The PDK used here is ASAP7 with modified .lib files: the timing, capacitance and power values were changed, while the .lef, .gds and wire RC files are unchanged. All results below are for the modified .lib, and differ from what the original PDK gives.

$ cat src/rtl/sample_window_feeder.sv
// rtl/sample_window_feeder.sv - sample FIFO feeding the histogram stage with window tracking
// Buffers 8-bit samples and drains them one per cycle as a registered write/data strobe.
module sample_window_feeder #(
  parameter int DEPTH  = 16,
  parameter int WINDOW = 1024
) (
  input  logic                       clk,
  input  logic                       rst,
  input  logic                       flush,
  input  logic                       in_valid,
  input  logic [7:0]                 in_data,
  output logic                       in_ready,
  input  logic                       hold,
  output logic                       write,
  output logic [7:0]                 data,
  output logic [$clog2(DEPTH):0]     fill,
  output logic [$clog2(WINDOW)-1:0]  window_cnt,
  output logic                       window_done
);

  localparam int AW = $clog2(DEPTH);
  localparam int WW = $clog2(WINDOW);
  localparam logic [AW:0]   FULL_FILL = (AW+1)'(DEPTH);
  localparam logic [WW-1:0] LAST_POS  = WW'(WINDOW - 1);

  logic [7:0]    mem [DEPTH];
  logic [AW-1:0] wr_ptr;
  logic [AW-1:0] rd_ptr;
  logic          push;
  logic          pop;

  // No pass-through: a full FIFO refuses input even while it drains.
  assign in_ready = ~rst & ~flush & (fill != FULL_FILL);
  assign push     = in_valid & in_ready;
  assign pop      = (fill != '0) & ~hold & ~flush;

  always_ff @(posedge clk) begin
    if (push) begin
      mem[wr_ptr] <= in_data;
    end
  end

  always_ff @(posedge clk) begin
    if (rst) begin
      wr_ptr      <= '0;
      rd_ptr      <= '0;
      fill        <= '0;
      window_cnt  <= '0;
      write       <= 1'b0;
      window_done <= 1'b0;
      data        <= 8'h00;
    end else if (flush) begin
      wr_ptr      <= '0;
      rd_ptr      <= '0;
      fill        <= '0;
      window_cnt  <= '0;
      write       <= 1'b0;
      window_done <= 1'b0;
    end else begin
      if (push) begin
        wr_ptr <= wr_ptr + AW'(1);
      end
      if (pop) begin
        write  <= 1'b1;
        data   <= mem[rd_ptr];
        rd_ptr <= rd_ptr + AW'(1);
        if (window_cnt == LAST_POS) begin
          window_cnt  <= '0;
          window_done <= 1'b1;
        end else begin
          window_cnt  <= window_cnt + WW'(1);
          window_done <= 1'b0;
        end
      end else begin
        write       <= 1'b0;
        window_done <= 1'b0;
      end
      case ({push, pop})
        2'b10:   fill <= fill + (AW+1)'(1);
        2'b01:   fill <= fill - (AW+1)'(1);
        default: fill <= fill;
      endcase
    end
  end

endmodule

$ cat config.mk
export PLATFORM = asap7
export DESIGN_NAME = sample_window_feeder
export DESIGN_NICKNAME = d
export VERILOG_FILES = /design/src/rtl/sample_window_feeder.sv
export SDC_FILE = /design/constraint.sdc
export NUM_CORES = 1
export LEC_CHECK = 0
export BC_NLDM_LIB_FILES = /design/modified/asap7sc7p5t_AO_RVT_FF_nldm_211120.lib /design/modified/asap7sc7p5t_INVBUF_RVT_FF_nldm_220122.lib /design/modified/asap7sc7p5t_OA_RVT_FF_nldm_211120.lib /design/modified/asap7sc7p5t_SIMPLE_RVT_FF_nldm_211120.lib /design/modified/asap7sc7p5t_SEQ_RVT_FF_nldm_220123.lib
export BUFFER_PORTS_ARGS = -buffer_cell BUFx2_ASAP7_75t_R
export CAP_MARGIN = 5
export CORE_ASPECT_RATIO = 0.75
export CORE_MARGIN = 2
export CORE_UTILIZATION = 45
export CORNER = BC
export CTS_CLUSTER_DIAMETER = 25
export DETAILED_ROUTE_END_ITERATION = 10
export GPL_ROUTABILITY_DRIVEN = 0
export PLACE_DENSITY = 0.67
export SYNTH_ARGS = -nofsm -noshare
export SYNTH_HDL_FRONTEND = slang
export SYNTH_SLANG_ARGS = --single-unit
export TNS_END_PERCENT = 1
$ cat constraint.sdc
# times in ps, capacitances in fF
create_clock -name clk -period 460 [get_ports clk]
set_clock_uncertainty 5 [all_clocks]
set_input_delay 46 -clock clk [delete_from_list [all_inputs] [get_ports clk]]
set_output_delay 46 -clock clk [all_outputs]
set_load 5 [all_outputs]
$ cat asap7_excerpts/config.mk
# From asap7/config.mk (excerpt)
# The design's config.mk overrides what is set with ?=.
export DONT_USE_CELLS          = *x1p*_ASAP7* *xp*_ASAP7*
export DONT_USE_CELLS          += SDF* ICG*
export IO_PLACER_H             ?= M4
export IO_PLACER_V             ?= M5
export PLACE_DENSITY ?= 0.60
export MIN_ROUTING_LAYER       ?= M2
export MIN_CLK_ROUTING_LAYER   ?= M4
export MAX_ROUTING_LAYER       ?= M7
$ cat asap7_excerpts/tech.lef
# From asap7/lef/asap7_tech_1x_201209.lef (excerpt)
LAYER M1
  TYPE ROUTING ;
  DIRECTION VERTICAL ;
  PITCH 0.036 ;
  WIDTH 0.018 ;
END M1
LAYER M2
  TYPE ROUTING ;
  DIRECTION HORIZONTAL ;
  WIDTH 0.018 ;
  PITCH 0.045 0.036 ;
END M2
LAYER M3
  TYPE ROUTING ;
  DIRECTION VERTICAL ;
  PITCH 0.036 ;
  WIDTH 0.018 ;
END M3
LAYER M4
  TYPE ROUTING ;
  DIRECTION HORIZONTAL ;
  PITCH 0.048 ;
  WIDTH 0.024 ;
END M4
LAYER M5
  TYPE ROUTING ;
  DIRECTION VERTICAL ;
  PITCH 0.048 ;
  WIDTH 0.024 ;
END M5
LAYER M6
  TYPE ROUTING ;
  DIRECTION HORIZONTAL ;
  PITCH 0.064 ;
  WIDTH 0.032 ;
END M6
LAYER M7
  TYPE ROUTING ;
  DIRECTION VERTICAL ;
  PITCH 0.064 ;
  WIDTH 0.032 ;
  TYPE ROUTING ;
  DIRECTION VERTICAL ;
END M7
# From asap7/lef/asap7sc7p5t_28_R_1x_220121a.lef (excerpt)
SITE asap7sc7p5t
  CLASS CORE ;
  SIZE 0.054 BY 0.270 ;
END asap7sc7p5t
$ cat asap7_excerpts/setRC.tcl
# From asap7/setRC.tcl (excerpt)
# kohm/um and fF/um, for estimates until the routed wires are extracted.
set_layer_rc -layer M2 -resistance 4.62311E-02 -capacitance 1.84542E-01
set_layer_rc -layer M3 -resistance 3.63251E-02 -capacitance 1.53955E-01
set_layer_rc -layer M4 -resistance 2.03083E-02 -capacitance 1.89434E-01
set_layer_rc -layer M5 -resistance 1.93005E-02 -capacitance 1.71593E-01
set_layer_rc -layer M6 -resistance 1.18619E-02 -capacitance 1.76146E-01
set_layer_rc -layer M7 -resistance 1.25311E-02 -capacitance 1.47030E-01
set_wire_rc -signal -resistance 3.23151E-02 -capacitance 1.73323E-01
set_wire_rc -clock -resistance 5.13971E-02 -capacitance 1.44549E-01
$ cat asap7_excerpts/modified/cells.lib
/* modified .lib: these are not the original PDK's values */
/* Excerpt of the modified library that the flow read. Cells: for some kinds of gate, the type with
   the most instances after synthesis of the first run. It also covers part of the worst setup path
   after layout of the first run. Delay tables are given for some arcs of that path, cut to the rows
   and columns near its slews and loads. Of an arc's conditions, only those that set its delay on
   the path are kept. Further tables are examples, with their first few index points only. Units and
   nominal conditions, the same in each file, are given once. Other cells, attributes and tables are
   omitted. */
/* /design/modified/asap7sc7p5t_AO_RVT_FF_nldm_211120.lib (modified) */
library (asap7sc7p5t_AO_RVT_FF_nldm_211120) {
  delay_model : table_lookup;
  capacitive_load_unit (1,ff);
  leakage_power_unit : "1pW";
  time_unit : "1ps";
  voltage_unit : "1V";
  nom_voltage : 0.77;
  lu_table_template (delay_template_7x7_x1) {
    variable_1 : input_net_transition;
    variable_2 : total_output_net_capacitance;
  }
  cell (AO21x1_ASAP7_75t_R) {
    area : 0.08748;
    leakage_power () {
      value : 83.6554;
    }
    pin (Y) {
      direction : output;
      function : "(A1 * A2) + (B)";
      timing () {
        related_pin : "A1";
        timing_sense : positive_unate;
        timing_type : combinational;
        cell_rise (delay_template_7x7_x1) {
          index_1 ("5, 10");
          index_2 ("0.72, 1.44");
          values ( \
            "13.9052, 16.4704", \
            "14.8953, 17.4647" \
          );
        }
      }
    }
    pin (A1) {
      direction : input;
      capacitance : 0.502206;
      rise_capacitance : 0.502206;
      fall_capacitance : 0.495394;
    }
    pin (A2) {
      direction : input;
      capacitance : 0.51368;
      rise_capacitance : 0.51368;
      fall_capacitance : 0.513541;
    }
    pin (B) {
      direction : input;
      capacitance : 0.513915;
      rise_capacitance : 0.507723;
      fall_capacitance : 0.513915;
    }
  }
}
/* /design/modified/asap7sc7p5t_INVBUF_RVT_FF_nldm_220122.lib (modified) */
library (asap7sc7p5t_INVBUF_RVT_FF_nldm_211120) {
  lu_table_template (delay_template_7x7_x1) {
    variable_1 : input_net_transition;
    variable_2 : total_output_net_capacitance;
  }
  cell (BUFx2_ASAP7_75t_R) {
    area : 0.0729;
    leakage_power () {
      value : 101.765;
    }
    pin (Y) {
      direction : output;
      function : "A";
      timing () {
        related_pin : "A";
        timing_sense : positive_unate;
        timing_type : combinational;
        cell_rise (delay_template_7x7_x1) {
          index_1 ("5, 10, 20");
          index_2 ("1.44, 2.88");
          values ( \
            "19.2495, 22.7187", \
            "21.5625, 25.0228", \
            "25.6616, 29.1003" \
          );
        }
      }
    }
    pin (A) {
      direction : input;
      capacitance : 0.525108;
      rise_capacitance : 0.525108;
      fall_capacitance : 0.524802;
    }
  }
  cell (INVx1_ASAP7_75t_R) {
    area : 0.04374;
    leakage_power () {
      value : 34.5732;
    }
    pin (Y) {
      direction : output;
      function : "!A";
      timing () {
        related_pin : "A";
        timing_sense : negative_unate;
        timing_type : combinational;
        cell_rise (delay_template_7x7_x1) {
          index_1 ("40, 80, 160");
          index_2 ("0.72, 1.44, 2.88");
          values ( \
            "15.7523, 20.9252, 29.1594", \
            "21.1723, 28.2747, 39.251", \
            "29.0671, 38.4952, 53.1198" \
          );
        }
      }
    }
    pin (A) {
      direction : input;
      capacitance : 0.594833;
      rise_capacitance : 0.5948;
      fall_capacitance : 0.594833;
    }
  }
}
/* /design/modified/asap7sc7p5t_OA_RVT_FF_nldm_211120.lib (modified) */
library (asap7sc7p5t_OA_RVT_FF_nldm_211120) {
  lu_table_template (delay_template_7x7_x1) {
    variable_1 : input_net_transition;
    variable_2 : total_output_net_capacitance;
  }
  power_lut_template (power_template_7x7_x1) {
    variable_1 : input_transition_time;
    variable_2 : total_output_net_capacitance;
  }
  cell (OA211x2_ASAP7_75t_R) {
    area : 0.11664;
    leakage_power () {
      value : 109.87;
    }
    pin (Y) {
      direction : output;
      function : "(A1 * B * C) + (A2 * B * C)";
      timing () {
        related_pin : "A1";
        timing_sense : positive_unate;
        timing_type : combinational;
        cell_rise (delay_template_7x7_x1) {
          index_1 ("10, 20, 40");
          index_2 ("1.44, 2.88");
          values ( \
            "21.4021, 24.2745", \
            "24.2175, 27.1597", \
            "28.8414, 31.8245" \
          );
        }
      }
      internal_power () {
        related_pin : "C";
        when : "(!A1 * A2 * B)";
        rise_power (power_template_7x7_x1) {
          index_1 ("5, 10, 20");
          index_2 ("1.44, 2.88");
          values ( \
            "0.258802, 0.265568", \
            "0.256402, 0.262939", \
            "0.253423, 0.258945" \
          );
        }
      }
    }
    pin (A1) {
      direction : input;
      capacitance : 0.362581;
      rise_capacitance : 0.359548;
      fall_capacitance : 0.362581;
    }
    pin (A2) {
      direction : input;
      capacitance : 0.382181;
      rise_capacitance : 0.381945;
      fall_capacitance : 0.382181;
    }
    pin (B) {
      direction : input;
      capacitance : 0.292801;
      rise_capacitance : 0.292801;
      fall_capacitance : 0.288295;
    }
    pin (C) {
      direction : input;
      capacitance : 0.299665;
      rise_capacitance : 0.299665;
      fall_capacitance : 0.294225;
    }
  }
}
/* /design/modified/asap7sc7p5t_SIMPLE_RVT_FF_nldm_211120.lib (modified) */
library (asap7sc7p5t_SIMPLE_RVT_FF_nldm_250407) {
  lu_table_template (delay_template_7x7) {
    variable_1 : input_net_transition;
    variable_2 : total_output_net_capacitance;
  }
  power_lut_template (power_template_7x7) {
    variable_1 : input_transition_time;
    variable_2 : total_output_net_capacitance;
  }
  cell (AND3x1_ASAP7_75t_R) {
    area : 0.08748;
    cell_leakage_power : 56.0996;
    leakage_power () {
      value : 56.0996;
    }
    pin (Y) {
      direction : output;
      function : "(A * B * C)";
    }
    pin (A) {
      direction : input;
      capacitance : 0.457325;
      rise_capacitance : 0.456695;
      fall_capacitance : 0.457325;
    }
    pin (B) {
      direction : input;
      capacitance : 0.428713;
      rise_capacitance : 0.428713;
      fall_capacitance : 0.420893;
    }
    pin (C) {
      direction : input;
      capacitance : 0.451792;
      rise_capacitance : 0.451792;
      fall_capacitance : 0.443435;
    }
  }
  cell (AND5x1_ASAP7_75t_R) {
    area : 0.11664;
    pin (Y) {
      direction : output;
      function : "(A * B * C * D * E)";
      timing () {
        related_pin : "E";
        timing_sense : positive_unate;
        timing_type : combinational;
        cell_rise (delay_template_7x7) {
          index_1 ("20, 40, 80, 160");
          index_2 ("5.76, 11.52");
          values ( \
            "61.5257, 83.3235", \
            "63.5803, 85.4525", \
            "66.2233, 88.3442", \
            "69.6722, 91.8558" \
          );
        }
      }
    }
    pin (A) {
      direction : input;
      capacitance : 0.396047;
      rise_capacitance : 0.39474;
      fall_capacitance : 0.396047;
    }
    pin (B) {
      direction : input;
      capacitance : 0.364727;
      rise_capacitance : 0.364727;
      fall_capacitance : 0.357636;
    }
    pin (C) {
      direction : input;
      capacitance : 0.363738;
      rise_capacitance : 0.363738;
      fall_capacitance : 0.356014;
    }
    pin (D) {
      direction : input;
      capacitance : 0.363513;
      rise_capacitance : 0.363513;
      fall_capacitance : 0.355366;
    }
    pin (E) {
      direction : input;
      capacitance : 0.392284;
      rise_capacitance : 0.392284;
      fall_capacitance : 0.383528;
    }
  }
  cell (FAx1_ASAP7_75t_R) {
    area : 0.20412;
    cell_leakage_power : 164.336;
    leakage_power () {
      value : 164.336;
    }
    pin (CON) {
      direction : output;
      function : "(!A * !B) + (!A * !CI) + (!B * !CI)";
    }
    pin (SN) {
      direction : output;
      function : "(A * B * !CI) + (A * !B * CI) + (!A * B * CI) + (!A * !B * !CI)";
      timing () {
        related_pin : "CON";
        timing_sense : negative_unate;
        timing_type : combinational_fall;
        when : "(A * B * !CI)";
        cell_fall (delay_template_7x7) {
          index_1 ("20, 40, 80");
          index_2 ("0.72, 1.44");
          values ( \
            "21.0001, 26.6987", \
            "26.4124, 34.0635", \
            "32.8868, 43.039" \
          );
        }
      }
    }
    pin (A) {
      direction : input;
      capacitance : 1.79809;
      rise_capacitance : 1.79809;
      fall_capacitance : 1.79643;
    }
    pin (B) {
      direction : input;
      capacitance : 1.97294;
      rise_capacitance : 1.97006;
      fall_capacitance : 1.97294;
    }
    pin (CI) {
      direction : input;
      capacitance : 1.45314;
      rise_capacitance : 1.45116;
      fall_capacitance : 1.45314;
    }
  }
  cell (NAND2x1_ASAP7_75t_R) {
    area : 0.08748;
    cell_leakage_power : 51.116;
    leakage_power () {
      value : 51.116;
    }
    pin (Y) {
      direction : output;
      function : "(!A) + (!B)";
      timing () {
        related_pin : "A";
        timing_sense : negative_unate;
        timing_type : combinational;
        cell_rise (delay_template_7x7) {
          index_1 ("5, 10");
          index_2 ("0.72, 1.44");
          values ( \
            "14.3466, 18.0508", \
            "17.3789, 21.1052" \
          );
        }
      }
      internal_power () {
        related_pin : "B";
        rise_power (power_template_7x7) {
          index_1 ("5, 10, 20");
          index_2 ("0.72, 1.44, 2.88");
          values ( \
            "0.32633, 0.356784, 0.384649", \
            "0.297632, 0.324054, 0.354787", \
            "0.287487, 0.303293, 0.324499" \
          );
        }
      }
    }
    pin (A) {
      direction : input;
      capacitance : 1.08977;
      rise_capacitance : 1.08977;
      fall_capacitance : 1.05576;
    }
    pin (B) {
      direction : input;
      capacitance : 1.09136;
      rise_capacitance : 1.08973;
      fall_capacitance : 1.09136;
    }
  }
  cell (NOR2x1_ASAP7_75t_R) {
    area : 0.08748;
    cell_leakage_power : 38.0745;
    leakage_power () {
      value : 38.0745;
    }
    pin (Y) {
      direction : output;
      function : "(!A * !B)";
      timing () {
        related_pin : "B";
        timing_sense : negative_unate;
        timing_type : combinational;
        cell_fall (delay_template_7x7) {
          index_1 ("20, 40, 80");
          index_2 ("0.72, 1.44, 2.88");
          values ( \
            "16.5633, 21.4818, 29.3474", \
            "20.8985, 27.2918, 37.6139", \
            "26.6334, 35.0449, 48.6142" \
          );
        }
      }
    }
    pin (A) {
      direction : input;
      capacitance : 0.784397;
      rise_capacitance : 0.75798;
      fall_capacitance : 0.784397;
    }
    pin (B) {
      direction : input;
      capacitance : 0.795017;
      rise_capacitance : 0.795017;
      fall_capacitance : 0.793606;
    }
  }
  cell (OR2x2_ASAP7_75t_R) {
    area : 0.08748;
    cell_leakage_power : 113.207;
    leakage_power () {
      value : 113.207;
    }
    pin (Y) {
      direction : output;
      function : "(A) + (B)";
      timing () {
        related_pin : "A";
        timing_sense : positive_unate;
        timing_type : combinational;
        cell_rise (delay_template_7x7) {
          index_1 ("5, 10");
          index_2 ("1.44, 2.88, 5.76");
          values ( \
            "14.7122, 17.1382, 21.4148", \
            "16.3197, 18.7394, 23.024" \
          );
        }
      }
    }
    pin (A) {
      direction : input;
      capacitance : 0.459295;
      rise_capacitance : 0.449209;
      fall_capacitance : 0.459295;
    }
    pin (B) {
      direction : input;
      capacitance : 0.457634;
      rise_capacitance : 0.457634;
      fall_capacitance : 0.457177;
    }
  }
  cell (XNOR2x2_ASAP7_75t_R) {
    area : 0.16038;
    cell_leakage_power : 182.151;
    leakage_power () {
      value : 182.151;
    }
    pin (Y) {
      direction : output;
      function : "(A * B) + (!A * !B)";
      timing () {
        related_pin : "A";
        timing_sense : non_unate;
        timing_type : combinational;
        cell_rise (delay_template_7x7) {
          index_1 ("5, 10, 20");
          index_2 ("1.44, 2.88, 5.76");
          values ( \
            "21.7721, 24.1528, 28.4272", \
            "22.9852, 25.3717, 29.6417", \
            "25.1085, 27.4919, 31.773" \
          );
        }
      }
    }
    pin (A) {
      direction : input;
      capacitance : 1.03895;
      rise_capacitance : 1.0328;
      fall_capacitance : 1.03895;
    }
    pin (B) {
      direction : input;
      capacitance : 0.973766;
      rise_capacitance : 0.973766;
      fall_capacitance : 0.881488;
    }
  }
}
/* /design/modified/asap7sc7p5t_SEQ_RVT_FF_nldm_220123.lib (modified) */
library (asap7sc7p5t_SEQ_RVT_FF_nldm_220123) {
  lu_table_template (delay_template_7x7) {
    variable_1 : input_net_transition;
    variable_2 : total_output_net_capacitance;
  }
  power_lut_template (passive_power_template_7x1) {
    variable_1 : input_transition_time;
  }
  cell (DFFHQNx1_ASAP7_75t_R) {
    area : 0.2916;
    leakage_power () {
      value : 128.093;
    }
    pin (QN) {
      direction : output;
      function : "IQN";
      timing () {
        related_pin : "CLK";
        timing_sense : non_unate;
        timing_type : rising_edge;
        cell_rise (delay_template_7x7) {
          index_1 ("5, 10, 20, 40");
          index_2 ("1.44, 2.88, 5.76");
          values ( \
            "63.4174, 72.7313, 88.3206", \
            "66.039, 75.3635, 90.9879", \
            "70.4947, 79.8069, 95.3988", \
            "76.8421, 86.151, 101.741" \
          );
        }
      }
    }
    pin (CLK) {
      direction : input;
      capacitance : 0.354967;
      rise_capacitance : 0.351865;
      fall_capacitance : 0.354967;
      internal_power () {
        when : "(!D * !QN)";
        fall_power (passive_power_template_7x1) {
          index_1 ("5, 10");
          values ( \
            "0.927021, 0.919538" \
          );
        }
      }
    }
    pin (D) {
      direction : input;
      capacitance : 0.422518;
      rise_capacitance : 0.422518;
      fall_capacitance : 0.421094;
    }
    ff (IQN,IQNN) {
      clocked_on : "CLK";
      next_state : "!D";
    }
  }
}
# results with the modified .lib
Cells and area after synthesis of the first run, for the excerpt's cell types:

Cells by type
* DFFHQNx1: number 161, total area 46.948 µm²
* NAND2x1: number 119, total area 10.410 µm²
* INVx1: number 101, total area 4.418 µm²
* AO21x1: number 91, total area 7.961 µm²
* NOR2x1: number 79, total area 6.911 µm²
* OA211x2: number 75, total area 8.748 µm²
* BUFx2: number 51, total area 3.718 µm²
* AND3x1: number 25, total area 2.187 µm²
* XNOR2x2: number 8, total area 1.283 µm²
* OR2x2: number 7, total area 0.612 µm²
* AND5x1: number 3, total area 0.350 µm²
* FAx1: number 2, total area 0.408 µm²
* other types (19): number 165, total area 19.698 µm²
* total: number 887, total area 113.651 µm²

Cell delays on the worst setup path of the routed design of the first run:

Loads are pin plus wire capacitance. Wire resistance can move a delay away from a plain table lookup.

* path kind: register -> register
* launch clock arrival: 93.7 ps

Arcs
* DFFHQNx1: pins CLK to QN, transitions rise to rise, wire delay to the input 0.0 ps, input slew 16.8 ps, fanout 6, load 4.07 fF, cell delay 84.7 ps
* AND5x1: pins E to Y, transitions rise to rise, wire delay to the input 0.3 ps, input slew 57.2 ps, fanout 3, load 2.21 fF, cell delay 51.1 ps
* NOR2x1: pins B to Y, transitions rise to fall, wire delay to the input 0.2 ps, input slew 28.8 ps, fanout 3, load 1.78 fF, cell delay 26.1 ps
* AND2x2: pins A to Y, transitions fall to fall, wire delay to the input 0.2 ps, input slew 30.4 ps, fanout 2, load 3.81 fF, cell delay 35.6 ps
* FAx1: pins CI to CON, transitions fall to rise, wire delay to the input 0.3 ps, input slew 18.9 ps, fanout 2, load 1.20 fF, cell delay 38.7 ps
* INVx1: pins A to Y, transitions rise to fall, wire delay to the input 0.1 ps, input slew 62.5 ps, fanout 2, load 1.99 fF, cell delay 23.8 ps
* FAx1: pins CI to CON, transitions fall to rise, wire delay to the input 0.2 ps, input slew 31.6 ps, fanout 2, load 1.20 fF, cell delay 45.5 ps
* FAx1: pins CON to SN, transitions rise to fall, wire delay to the input 0.0 ps, input slew 64.1 ps, fanout 1, load 0.88 fF, cell delay 32.3 ps
* INVx1: pins A to Y, transitions fall to rise, wire delay to the input 0.1 ps, input slew 50.2 ps, fanout 1, load 0.49 fF, cell delay 15.3 ps
* OA211x2: pins A1 to Y, transitions rise to rise, wire delay to the input 0.0 ps, input slew 18.0 ps, fanout 1, load 0.49 fF, cell delay 21.7 ps

* arrival: 469.9 ps
* data required time: 539.3 ps
* setup slack: 69.4 ps

# results with the modified .lib
==> results, run 1 <==
- The flow ran to the end, and the final reports show no timing, DRC or antenna violations.
- In the finished design, the share of the clock period the worst path needs comes to 84.9%.
- The growth of design area from synthesis to finish is 1.74%.
- After clock tree synthesis, the repair step resized 0 gates.
- The maximum level of the CTS H-tree is 4.
- The length of the first detailed-routing pass in iterations is 4.
- The data arrival at the endpoint of the critical path is 470 ps.
- The part of the Yosys area used for sequential elements is 41.3%.
- The count of unresolved DRC violations after routing is 0.
- The final-report setup violation count is 0.
- The TritonCTS clock tree is built.
- The number of hold buffers added after CTS was 14.
- Once detailed placement completed, the half-perimeter wirelength came to 1.40 mm.
- Sorting the synthesized cells by area gives the leading types as DFFHQNx1_ASAP7_75t_R (41%), NAND2x1_ASAP7_75t_R (9.2%), OA211x2_ASAP7_75t_R (7.7%), AO21x1_ASAP7_75t_R (7.0%), NOR2x1_ASAP7_75t_R (6.1%).
- The number of global-route vias before repair is 6,226.
- The number of cells in the finished layout apart from fillers is 973.
- The via count normalized by instance count is 7.38.
- The worst ir drop on vdd is 0.00297 V.
- Max-cap violations in this run came to 0.
- The fraction of post-synthesis cell area in the top cell type by area is 41.3%.
- The TritonCTS buffer count is 17.
- After detailed routing, the average wire length per cell comes to 2.19 um.
- The stage delay of the slowest cell on the critical path is 85 ps.
- Sorting the synthesized cells by how often they occur yields DFFHQNx1_ASAP7_75t_R (161), NAND2x1_ASAP7_75t_R (119), INVx1_ASAP7_75t_R (101).
- The cell with the largest stage delay on the worst path is DFFHQNx1_ASAP7_75t_R.
- The area of the placeable core is 246 sq um.
- The slew at the pin with the worst max-slew slack is 262 ps.
- The area of all placed cells without fillers is 116 sq um.
- The initial utilization of the core area, before any placement, comes to 46.1%.
- STA classifies the critical path startpoint as a register.
- The number of synthesis warnings is 1.
- After the last flow step, the layout net total stands at 875.
- The signal on the critical path passes through AND5x1 -> NOR2x1 -> AND2x2 -> FAx1 -> INVx1 -> FAx1 -> INVx1 -> OA211x2.
- Cells fill 46.9% of the core in the end.
- The count of pins on the block boundary is 39.
- The number of pins with negative max-slew slack in the final report was 0.
- Clock latency on the worst-skew pair, taken at its later pin, is 94 ps.
- The library cell with the highest instance count after synthesis is DFFHQNx1_ASAP7_75t_R.
- In this run the tool buffered the top-level ports with 38 buffer cells.
- STA puts the critical path data required time at 539 ps.
- The total via count after detailed routing is 7,177.
- In this run the worst path has a maximum fanout of 6.
- Among cell families on the critical path, the largest total delay comes from adder cells.
- After the first detailed-routing iteration, the DRC count stood at 237.
- The cell area after synthesis is 114 sq um.
- The height of the die is 17.8 um.
- The die area is 397 sq um.
- The number of antenna diodes in the final layout is 0.
- After floorplanning, the core was divided into 50 placement rows.
- The maximum clock path buffer count is 2.
- CTS saw 161 sinks.
- The leakage power figure is 0.0732 uW.
- The buffer cell driving the clock tree root is BUFx4_ASAP7_75t_R.
- The width of the die is 22.4 um.
- When the netlist entered floorplanning its net count stood at 902.
- The detail route stage leaves a number of antenna-violating nets equal to 0.
- Across the whole layout, storage elements account for 47.0 sq um.
- Static timing analysis puts the maximum clock frequency at 2560 MHz.
- The sum of routed wire length over all layers is 2.13 mm.
- The tightest slew margin relative to the limit is 18.2%.
- The setup path with the least slack is of type reg2reg.
- The power density of the placed cells is 10,000 nW/um^2.
- The final count of hold timing violations was 0.
- The synthesized design spends more area on one cell type than any other, namely DFFHQNx1_ASAP7_75t_R.
- The endpoint class of the critical path is a register.
- The flip-flop and latch count after synthesis is 161.
- The post-CTS clock slew at the launch and capture registers of the worst setup and hold paths is 17 ps.
- The count of placed standard cells including taps is 927.
- Entering global routing, the biggest net connects 132 pins.
- Global routing used 6.54% of the available tracks.
- Global routing finished with a remaining overflow of 0.
- Cells with a size suffix above 1 make up 25.8% of the layout.
- Adding up every negative setup slack in the final design gives 0 ps.
- The number of buffers and inverters on the critical path is 2.
- After synthesis, the netlist uses 31 different library cells.
- Setup repair after global routing left no endpoint under its margin.
- The worst hold path belongs to the class in2reg.
- The number of fill cells in the layout is 1,219.
- The multi-input combinational cells in the finished layout cover a total of 52.0 sq um.
- The post-layout minimum cycle time is 391 ps.
- For this run, asynchronously set or reset flops after synthesis account for 0%.
- After clock tree synthesis, the setup repair step added 0 buffers.
- Each instance of the synthesized netlist takes up on average 0.128 sq um.
- The placed instance area is 110 sq um.
- The cell count after synthesis came out at 887.
- The most used flip-flop cell after synthesis is DFFHQNx1_ASAP7_75t_R.
- The first global-routing pass estimated 3.31 mm of wire.
-- registers in the layout (all words and copies together), names as in the netlist --
register and flops:
mem 128, window_cnt 10, data 8, fill 5
rd_ptr 4, wr_ptr 4, window_done 1, write 1
-- cell type report --
type	instances	area share [%]
flip-flops and latches	161	40.6
well taps	100	2.52
clock inverters	2	0.126
clock buffers	30	4.10
repair buffers	55	3.81
multi-input cells	523	45.0
inverters	102	3.87
-- metrics by stage --
stage | setup WS (ps) | power (uW) | hold WS, ps
floorplan | 12.1 | 804 | 38.7
global placement | 72.9 | 812 | 50.1
detailed placement | 65.2 | 813 | 50.4
CTS | 72.7 | 1160 | 0.742
global route | 51.8 | 1190 | 0.954
finish | 69.4 | 1160 | 5.77
-- metal layers --
layer / GRT usage, % / vias to the layer above / routed length, um
M1: - / 2859 / -
M2: 16.3 / 3966 / 943
M3: 11.9 / 295 / 974
M4: 2.04 / 55 / 165
M5: 1.66 / 2 / 45
M6: 0 / 0 / 0
M7: 0 / - / 0
-- final timing paths --
check,startpoint,end,slack [ps],depth (start not counted)
worst min-delay path,in_data[5],mem[5][5],6,3
worst min register to register,mem[4][2],mem[4][2],50,1
worst max-delay path,fill[3],fill[2],69,8
worst max register to register,fill[3],fill[2],69,8
-- cells by family after synthesis --
| kind of cell | synth area share [%] |
|---|---|
| simple gates | 21.7 |
| compound gates | 22.6 |
| buf+inv | 13.0 |
| flops | 41.3 |
| xor+xnor | 1.13 |
| fa+ha+maj | 0.359 |
-- tightest hold or removal path: cells and delay by family --
family	cells	cell delay [ps]
buf+inv	2	52
compound gates	1	26
-- power breakdown --
group	leakage [uW]	internal (uW)	total, uW	switching [uW]
logic	0.0492	43.7	81.0	37.2
registers	0.0189	698	708	10.5
clock network	0.00509	215	372	157
total	0.0732	956	1160	205
-- placed cells by master (no fill, tap or decap), drive strengths merged, types with 3 or more instances in the layout --
cell type	instances
NOR2	79
OAI21	38
AND4	12
OA21	15
OR4	5
OA211	75
BUF	85
XNOR2	8
AO21	91
AND2	11
NAND2	121
OA33	16
OR2	7
INV	104
DFFHQN	161
OR3	7
AND5	3
AND3	25
(Power assumes the default switching activity.)
==> run 2, diff against run 1 <==
clock period = 390 ps   (was 460 ps; I/O delays follow)
# results with the modified .lib
==> results, run 2 (synthesized netlist as in run 1, its figures left out) <==
- The flow ran to the end, and the final reports show no timing, DRC or antenna violations.
- The largest driver fanout on the critical path is 6 (unchanged).
- The register name with the most flops is mem.
- The area of all placed cells without fillers came to 118 sq um (+2.4%).
- The first-pass GRT wire length is 3.36 mm (+1.4%).
- The net switching power figure is 248 uW (+21%).
- The initial DRC count is 177 (-25%).
- The startpoint identified for the worst hold timing path is in_data[3].
- Setup repair after global routing left no endpoint under its margin.
- The data arrival at the endpoint of the critical path is 448 ps (-22 ps).
- The launch instance of the worst register-to-register path is fill[3].
- The sum of routed wire length over all layers is 2.17 mm (+2.2%).
- The port buffer count was 38 (unchanged).
- The number of cells in the finished layout apart from fillers was 1,002 (+3.0%).
- The number of pins with negative max-slew slack in the final report came to 0 (unchanged).
- STA classifies the critical path startpoint as a register.
- The post-detailed-route count of antenna-violating nets is 0 (unchanged).
- The path type of the worst setup path is reg2reg.
- The combinational power share is 7.2% (+0.2 points).
- The half-perimeter wire length after placement is 1.45 mm (+3.8%).
- TritonCTS built the clock tree.
- The classification of the worst-slack hold path is in2reg.
- The maximum clock path buffer count came to 2 (unchanged).
- The length of the first detailed-routing pass in iterations was 4 (unchanged).
- The number of antenna cells inserted is 0 (unchanged).
- The height of the die was 17.8 um (unchanged).
- The required time at the worst-slack endpoint is 467 ps (-73 ps).
- The combined buffer and inverter count along the critical path was 2 (unchanged).
- The worst ir drop on vdd was 0.00296 V (-0.45%).
- The top achievable clock speed is 2690 MHz (+5.2%).
- The placed instance area is 111 sq um (+1.1%).
- The global routing usage summed across all routing layers is 6.64% (+0.10 points).
- The worst-skew pair later-pin latency is 95 ps (about the same).
- In the layout the commonest cells are DFFHQNx1_ASAP7_75t_R (160), NAND2x1_ASAP7_75t_R (119), INVx1_ASAP7_75t_R (101), AO21x1_ASAP7_75t_R (91), NOR2x1_ASAP7_75t_R (78).
- The die area is 397 sq um (unchanged).
- The post-route worst setup slack is 18.8 ps (-50.5 ps).
- The stage delay of the slowest cell on the critical path is 84 ps (about the same).
- The M3 layer wire length in the routed design was 983 um (+0.92%).
- The post-CTS clock slew at the launch and capture registers of the worst setup and hold paths is 17 ps (about the same).
- The TritonCTS buffer count is 17 (unchanged).
- The part of the total power dissipated in the clock network is 32.9% (+0.9 points).
- The growth of design area from synthesis to finish is 4.17%.
- The flip-flop count of the largest register after layout came to 128 (unchanged).
- The hold path depth is 3 (unchanged).
- The maximum level of the CTS H-tree is 4 (unchanged).
- The number of cells upsized or downsized after cts came to 0 (unchanged).
- The count of placed standard cells including taps is 939 (+1.3%).
- The largest registers in the layout are mem: 128 flops, window_cnt: 10 flops, data: 8 flops.
- The cell sitting at the root of the clock tree is a BUFx4_ASAP7_75t_R.
- The tightest slew margin relative to the limit was 47.7% (+29 points).
- The pre-CTS setup slack is 8.35 ps (-56.9 ps).
- The clock sink total is 161 (unchanged).
- The share of the clock period used by the worst path was 95.2% (+10 points).
- The internal reg-to-reg setup slack is 19 ps (-51 ps).
- The internal portion of total power is 1150 uW (+20%).
- The count of unresolved DRC violations after routing was 0 (unchanged).
- The gate family responsible for the most delay along the worst path is adder cells.
- The part of the total power dissipated in sequential elements is 59.9% (-1.1 points).
- The global-route congestion overflow total is 0 (unchanged).
- The slew at the pin with the worst max-slew slack is 167 ps (-94.4 ps).
- The switching share of power is 17.8% (+0.17 points).
- The final-report setup violation count is 0 (unchanged).
- The number of nets in the layout is 904 (+3.3%).
- The width of the die was 22.4 um (unchanged).
- The post-layout minimum cycle time is 371 ps (-19.5 ps).
- The area of the placeable core is 246 sq um (unchanged).
- The power density of the placed cells came to 11,800 nW/um^2 (+17%).
- The routed length on M2 is 943 um (unchanged).
- The number of placement rows is 50 (unchanged).
- Walking the worst path, the cells encountered are AND5x2 -> NOR2x2 -> AND2x4 -> FAx1 -> INVx1 -> FAx1 -> INVx1 -> OA211x2.
- The leakage power figure is 0.0762 uW (+4.0%).
- The number of global-route vias before repair is 6,291 (+1.0%).
- The mean routed wirelength per cell is 2.17 um (-0.80%).
- The via count normalized by instance count is 7.25 (-1.6%).
- The wire length on M4 came to 203 um (+23%).
- The total via count after detailed routing is 7,269 (+1.3%).
- The final count of hold timing violations is 0 (unchanged).
- The proportion of layout cells with a drive suffix above 1 is 28.4% (+2.6 points).
- The count of maximum capacitance violations is 0 (unchanged).
- The count of pins on the block boundary is 39 (unchanged).
- The initial core utilization was 46.1% (unchanged).
- In this run the critical register-to-register path is captured at fill[2].
- For this design, the slowest cell found on the critical path is DFFHQNx1_ASAP7_75t_R.
- The count of cells along the worst register-to-register path is 8 (unchanged).
- The end of the worst hold path is mem[5][3].
- The most common cell after layout, fill and taps aside is DFFHQNx1_ASAP7_75t_R.
- STA classifies the critical path endpoint as a register.
- The maximum number of pins on one net before global-route repair is 35 (-73%).
## run 2: routing by layer
layer / share of wire (%) / vias up / GRT usage [%]
M1: - / 2916 / -
M6: 0 / 0 / 0
M7: 0 / - / 0
M3: 45 / 377 / 12.1
M4: 9.3 / 59 / 2.15
M2: 43 / 3917 / 16.6
M5: 2.0 / 0 / 1.54
## run 2: power groups by stage
stage / clock network (uW) / registers (uW) / logic (uW)
final: 458 / 835 / 100
after global routing: 481 / 836 / 106
after CTS: 462 / 836 / 100
after detailed placement: 0 / 866 / 94.7
after global placement: 0 / 866 / 94.3
after floorplan: 0 / 864 / 85.0
## run 2: worst max path at each step
stage / from / endpoint / slack, ps / depth (start not counted)
after floorplan: fill[2] / fill[2] / -34 / 10
after global placement: fill[3] / fill[2] / 10 / 8
after detailed placement: fill[3] / fill[2] / 8 / 8
after CTS: fill[3] / fill[2] / 11 / 8
after global routing: fill[3] / fill[2] / 3 / 8
final: fill[3] / fill[2] / 19 / 8
## run 2: worst reg2reg max path: stages (launching register included)
cell                  delay, ps
DFFHQNx1_ASAP7_75t_R         84
AND5x2_ASAP7_75t_R           47
NOR2x2_ASAP7_75t_R           22
AND2x4_ASAP7_75t_R           28
FAx1_ASAP7_75t_R             34
INVx1_ASAP7_75t_R            23
FAx1_ASAP7_75t_R             76
INVx1_ASAP7_75t_R            16
OA211x2_ASAP7_75t_R          22
## run 2: per-stage QoR
step | setup TNS, ps | util, % | total power, uW | hold WS (ps)
after floorplan | -49.8 | - | 949 | 31.7
after global placement | 0 | 45.0 | 960 | 50.0
after detailed placement | 0 | 45.0 | 960 | 50.2
after CTS | 0 | 47.9 | 1400 | 0.185
after global routing | 0 | 48.0 | 1420 | 1.01
final | 0 | 48.0 | 1390 | 3.39
## run 2: cell type report
class	instances	area, sq um
Fill cell	1222	128
Multi-Input combinational cell	523	52.3
Clock inverter	4	0.292
Inverter	102	4.48
Tap cell	100	2.92
Sequential cell	161	47.0
Timing Repair Buffer	84	6.59
Clock buffer	28	4.87
## run 2: what timing repair did
action,CTS,global route
hold buffers,27,3
setup buffers,0,1
endpoints found under the setup margin,0,2
hold endpoints to repair,128,3
==> run 3, diff against run 2 <==
PLACE_DENSITY = 0.61   (was 0.67)
REMOVE_ABC_BUFFERS = 1   (was default)
SLEW_MARGIN = 30   (was default)
# results with the modified .lib
==> results, run 3 (synthesized netlist as in run 1, its figures left out) <==
- By startpoint and endpoint, the worst setup path is classified as reg2reg.
- The via count normalized by instance count is 7.35 (+1.2%).
- The proportion of layout cells with a drive suffix above 1 is 27.8% (-0.62 points).
- The net switching power figure is 239 uW (-3.5%).
- The switching share of power is 17.5% (-0.31 points).
- The required time at the worst-slack endpoint is 468 ps (+2 ps).
- The clock sink total is 161 (unchanged).
- The post-detailed-route count of antenna-violating nets is 0 (unchanged).
- The part of the total power dissipated in the clock network came to 32.0% (-0.9 points).
- The combinational power share is 7.0% (-0.2 points).
- The internal portion of total power was 1130 uW (-1.5%).
- The global routing usage summed across all routing layers came to 6.82% (+0.18 points).
- The post-route worst setup slack came to 21.1 ps (+2.28 ps).
- The slew at the pin with the worst max-slew slack is 177 ps (+9.70 ps).
- The number of hold-repair buffers added at the cts stage is 28 (+3.7%).
- The sum of negative setup slack is 0 ps (unchanged).
- The gate family responsible for the most delay along the worst path is simple AND/OR/NAND/NOR gates.
- The buffer cell driving the clock tree root is BUFx4_ASAP7_75t_R.
- The number of nets in the layout is 899 (-0.55%).
- The die area was 397 sq um (unchanged).
- Setup repair after global routing left no endpoint under its margin.
- Traced cell by cell, the critical path runs through BUFx3 -> AND4x2 -> AO211x2 -> AND2x2 -> FAx1 -> INVx1 -> FAx1 -> INVx1 -> AND3x1 -> OAI21x1 -> AOI21x1.
- The classification of the worst-slack hold path is in2reg.
- The tightest slew margin relative to the limit is 44.6% (-3.0 points).
- The flip-flop count of the largest register after layout is 128 (unchanged).
- The count of placed standard cells including taps is 937 (-0.21%).
- The maximum clock path buffer count is 2 (unchanged).
- The power density of the placed cells is 11,700 nW/um^2 (-0.91%).
- The count of pins on the block boundary is 39 (unchanged).
- The port buffer count came to 38 (unchanged).
- The buffer count from post-CTS setup fixing is 0 (unchanged).
- The pre-CTS setup slack is 16.0 ps (+7.60 ps).
- The post-CTS clock slew at the launch and capture registers of the worst setup and hold paths is 17 ps (about the same).
- The half-perimeter wire length after placement is 1.39 mm (-3.8%).
- The cell with the largest stage delay on the worst path is DFFHQNx1_ASAP7_75t_R.
- The combined buffer and inverter count along the critical path is 3 (+1).
- The width of the die came to 22.4 um (unchanged).
- The maximum level of the CTS H-tree is 4 (unchanged).
- The mean routed wirelength per cell is 2.25 um (+3.6%).
- The length of the first detailed-routing pass in iterations is 4 (unchanged).
- The endpoint class of the critical path is a register.
- The area of the placeable core came to 246 sq um (unchanged).
- The largest driver fanout on the critical path is 4 (-2).
- The number of placement rows is 50 (unchanged).
- The final-report setup violation count is 0 (unchanged).
- The global-route congestion overflow total came to 0 (unchanged).
- In the final layout, the registers with the most flip-flops are mem: 128 flops, window_cnt: 10 flops, data: 8 flops.
- The count of maximum capacitance violations is 0 (unchanged).
- The final count of hold timing violations is 0 (unchanged).
- The number of cells upsized or downsized after cts is 0 (unchanged).
- The data arrival at the endpoint of the critical path came to 447 ps (about the same).
- The sum of routed wire length over all layers is 2.24 mm (+3.1%).
- From synthesis to final layout, the design area changed by 3.21%.
- The count of unresolved DRC violations after routing is 0 (unchanged).
- The flow ran to the end, and the final reports show no timing, DRC or antenna violations.
- The initial core utilization is 46.1% (unchanged).
- The post-layout minimum cycle time came to 369 ps (-2.28 ps).
- Leaving out fill and tap cells, the most frequent cells in the layout are DFFHQNx1_ASAP7_75t_R (160), NAND2x1_ASAP7_75t_R (119), INVx1_ASAP7_75t_R (101), AO21x1_ASAP7_75t_R (91), NOR2x1_ASAP7_75t_R (79).
- The part of the total power dissipated in sequential elements is 61.0% (+1.1 points).
- The TritonCTS buffer count is 17 (unchanged).
- More flip-flops sit in one register than any other, and that register is mem.
- The height of the die is 17.8 um (unchanged).
- The number of cells in the finished layout apart from fillers was 997 (-0.50%).
- The number of pins with negative max-slew slack in the final report is 0 (unchanged).
- The initial DRC count is 186 (+5.1%).
- The worst-skew pair later-pin latency came to 94 ps (about the same).
- The top achievable clock speed is 2710 MHz (+0.62%).
- The number of global-route vias before repair is 6,373 (+1.3%).
- The leakage power figure was 0.0745 uW (-2.2%).
- The stage delay of the slowest cell on the critical path is 67 ps (-17 ps).
- The most common cell after layout, fill and taps aside is DFFHQNx1_ASAP7_75t_R.
- The share of the clock period used by the worst path is 94.6% (-0.59 points).
- The TritonCTS clock tree is built.
- The number of antenna cells inserted was 0 (unchanged).
- The total via count after detailed routing is 7,323 (+0.74%).
- The worst setup path is launched from a register.
- The first-pass GRT wire length is 3.45 mm (+2.8%).
- The maximum number of pins on one net before global-route repair was 78 (+120%).
- The worst ir drop on vdd came to 0.00320 V (+8.0%).
[run 3: cell types whose count changed in the layout (fill, tap and decap cells not counted), sizes merged]
cell	previous run	this run
BUF	112	109
INV	106	104
[run 3: power groups by stage]
stage	clock network (uW)	registers [uW]	logic (uW)
4_1_cts	442	835	96.6
3_5_place_dp	0	865	90.9
6_report	437	835	96.0
5_1_grt	460	835	101
2_1_floorplan	0	866	69.6
3_3_place_gp	0	865	90.5
[run 3: worst register-to-register path, stage by stage (launching register included)]
cell                  delay (ps)
DFFHQNx1_ASAP7_75t_R          67
BUFx3_ASAP7_75t_R             28
AND4x2_ASAP7_75t_R            42
AO211x2_ASAP7_75t_R           26
AND2x2_ASAP7_75t_R            27
FAx1_ASAP7_75t_R              36
INVx1_ASAP7_75t_R             26
FAx1_ASAP7_75t_R              39
INVx1_ASAP7_75t_R             15
AND3x1_ASAP7_75t_R            30
OAI21x1_ASAP7_75t_R            9
AOI21x1_ASAP7_75t_R            9
[run 3: final cells by class]
cell class | count | area [sq um]
fillers | 1278 | 129
multi-input cells | 523 | 52.0
flip-flops and latches | 161 | 47.0
repair buffers | 79 | 6.07
clock buffers | 30 | 4.74
inverters | 102 | 4.48
well taps | 100 | 2.92
clock inverters | 2 | 0.146
[run 3: metrics by stage]
stage | total power, uW | cell area [sq um] | hold slack, ps | util [%]
after floorplan | 936 | 103 | 31.7 | -
after global placement | 956 | 110 | 49.9 | 44.8
after detailed placement | 956 | 110 | 50.4 | 44.8
after CTS | 1370 | 117 | 0.0993 | 47.6
after global routing | 1400 | 117 | 0.691 | 47.6
final | 1370 | 117 | 2.83 | 47.6
[run 3: worst paths after layout]
| kind | startpoint | endpoint | slack, ps | depth (start not counted) |
|---|---|---|---|---|
| worst min-delay path | in_data[7] | mem[7][7] | 3 | 3 |
| worst max-delay path | fill[2] | fill[3] | 21 | 11 |
| worst max register to register | fill[2] | fill[3] | 21 | 11 |
| worst min register to register | mem[0][5] | mem[0][5] | 50 | 1 |
[run 3: routing by layer]
| layer | routed length [um] | vias to the layer above | part of all wire (%) | global-route usage [%] |
|---|---|---|---|---|
| M4 | 169 | 52 | 7.5 | 1.96 |
| M5 | 37 | 0 | 1.7 | 1.40 |
| M3 | 1040 | 316 | 46 | 12.7 |
| M6 | 0 | 0 | 0 | 0 |
| M7 | 0 | - | 0 | 0 |
| M2 | 995 | 4049 | 44 | 17.1 |
| M1 | - | 2906 | - | - |
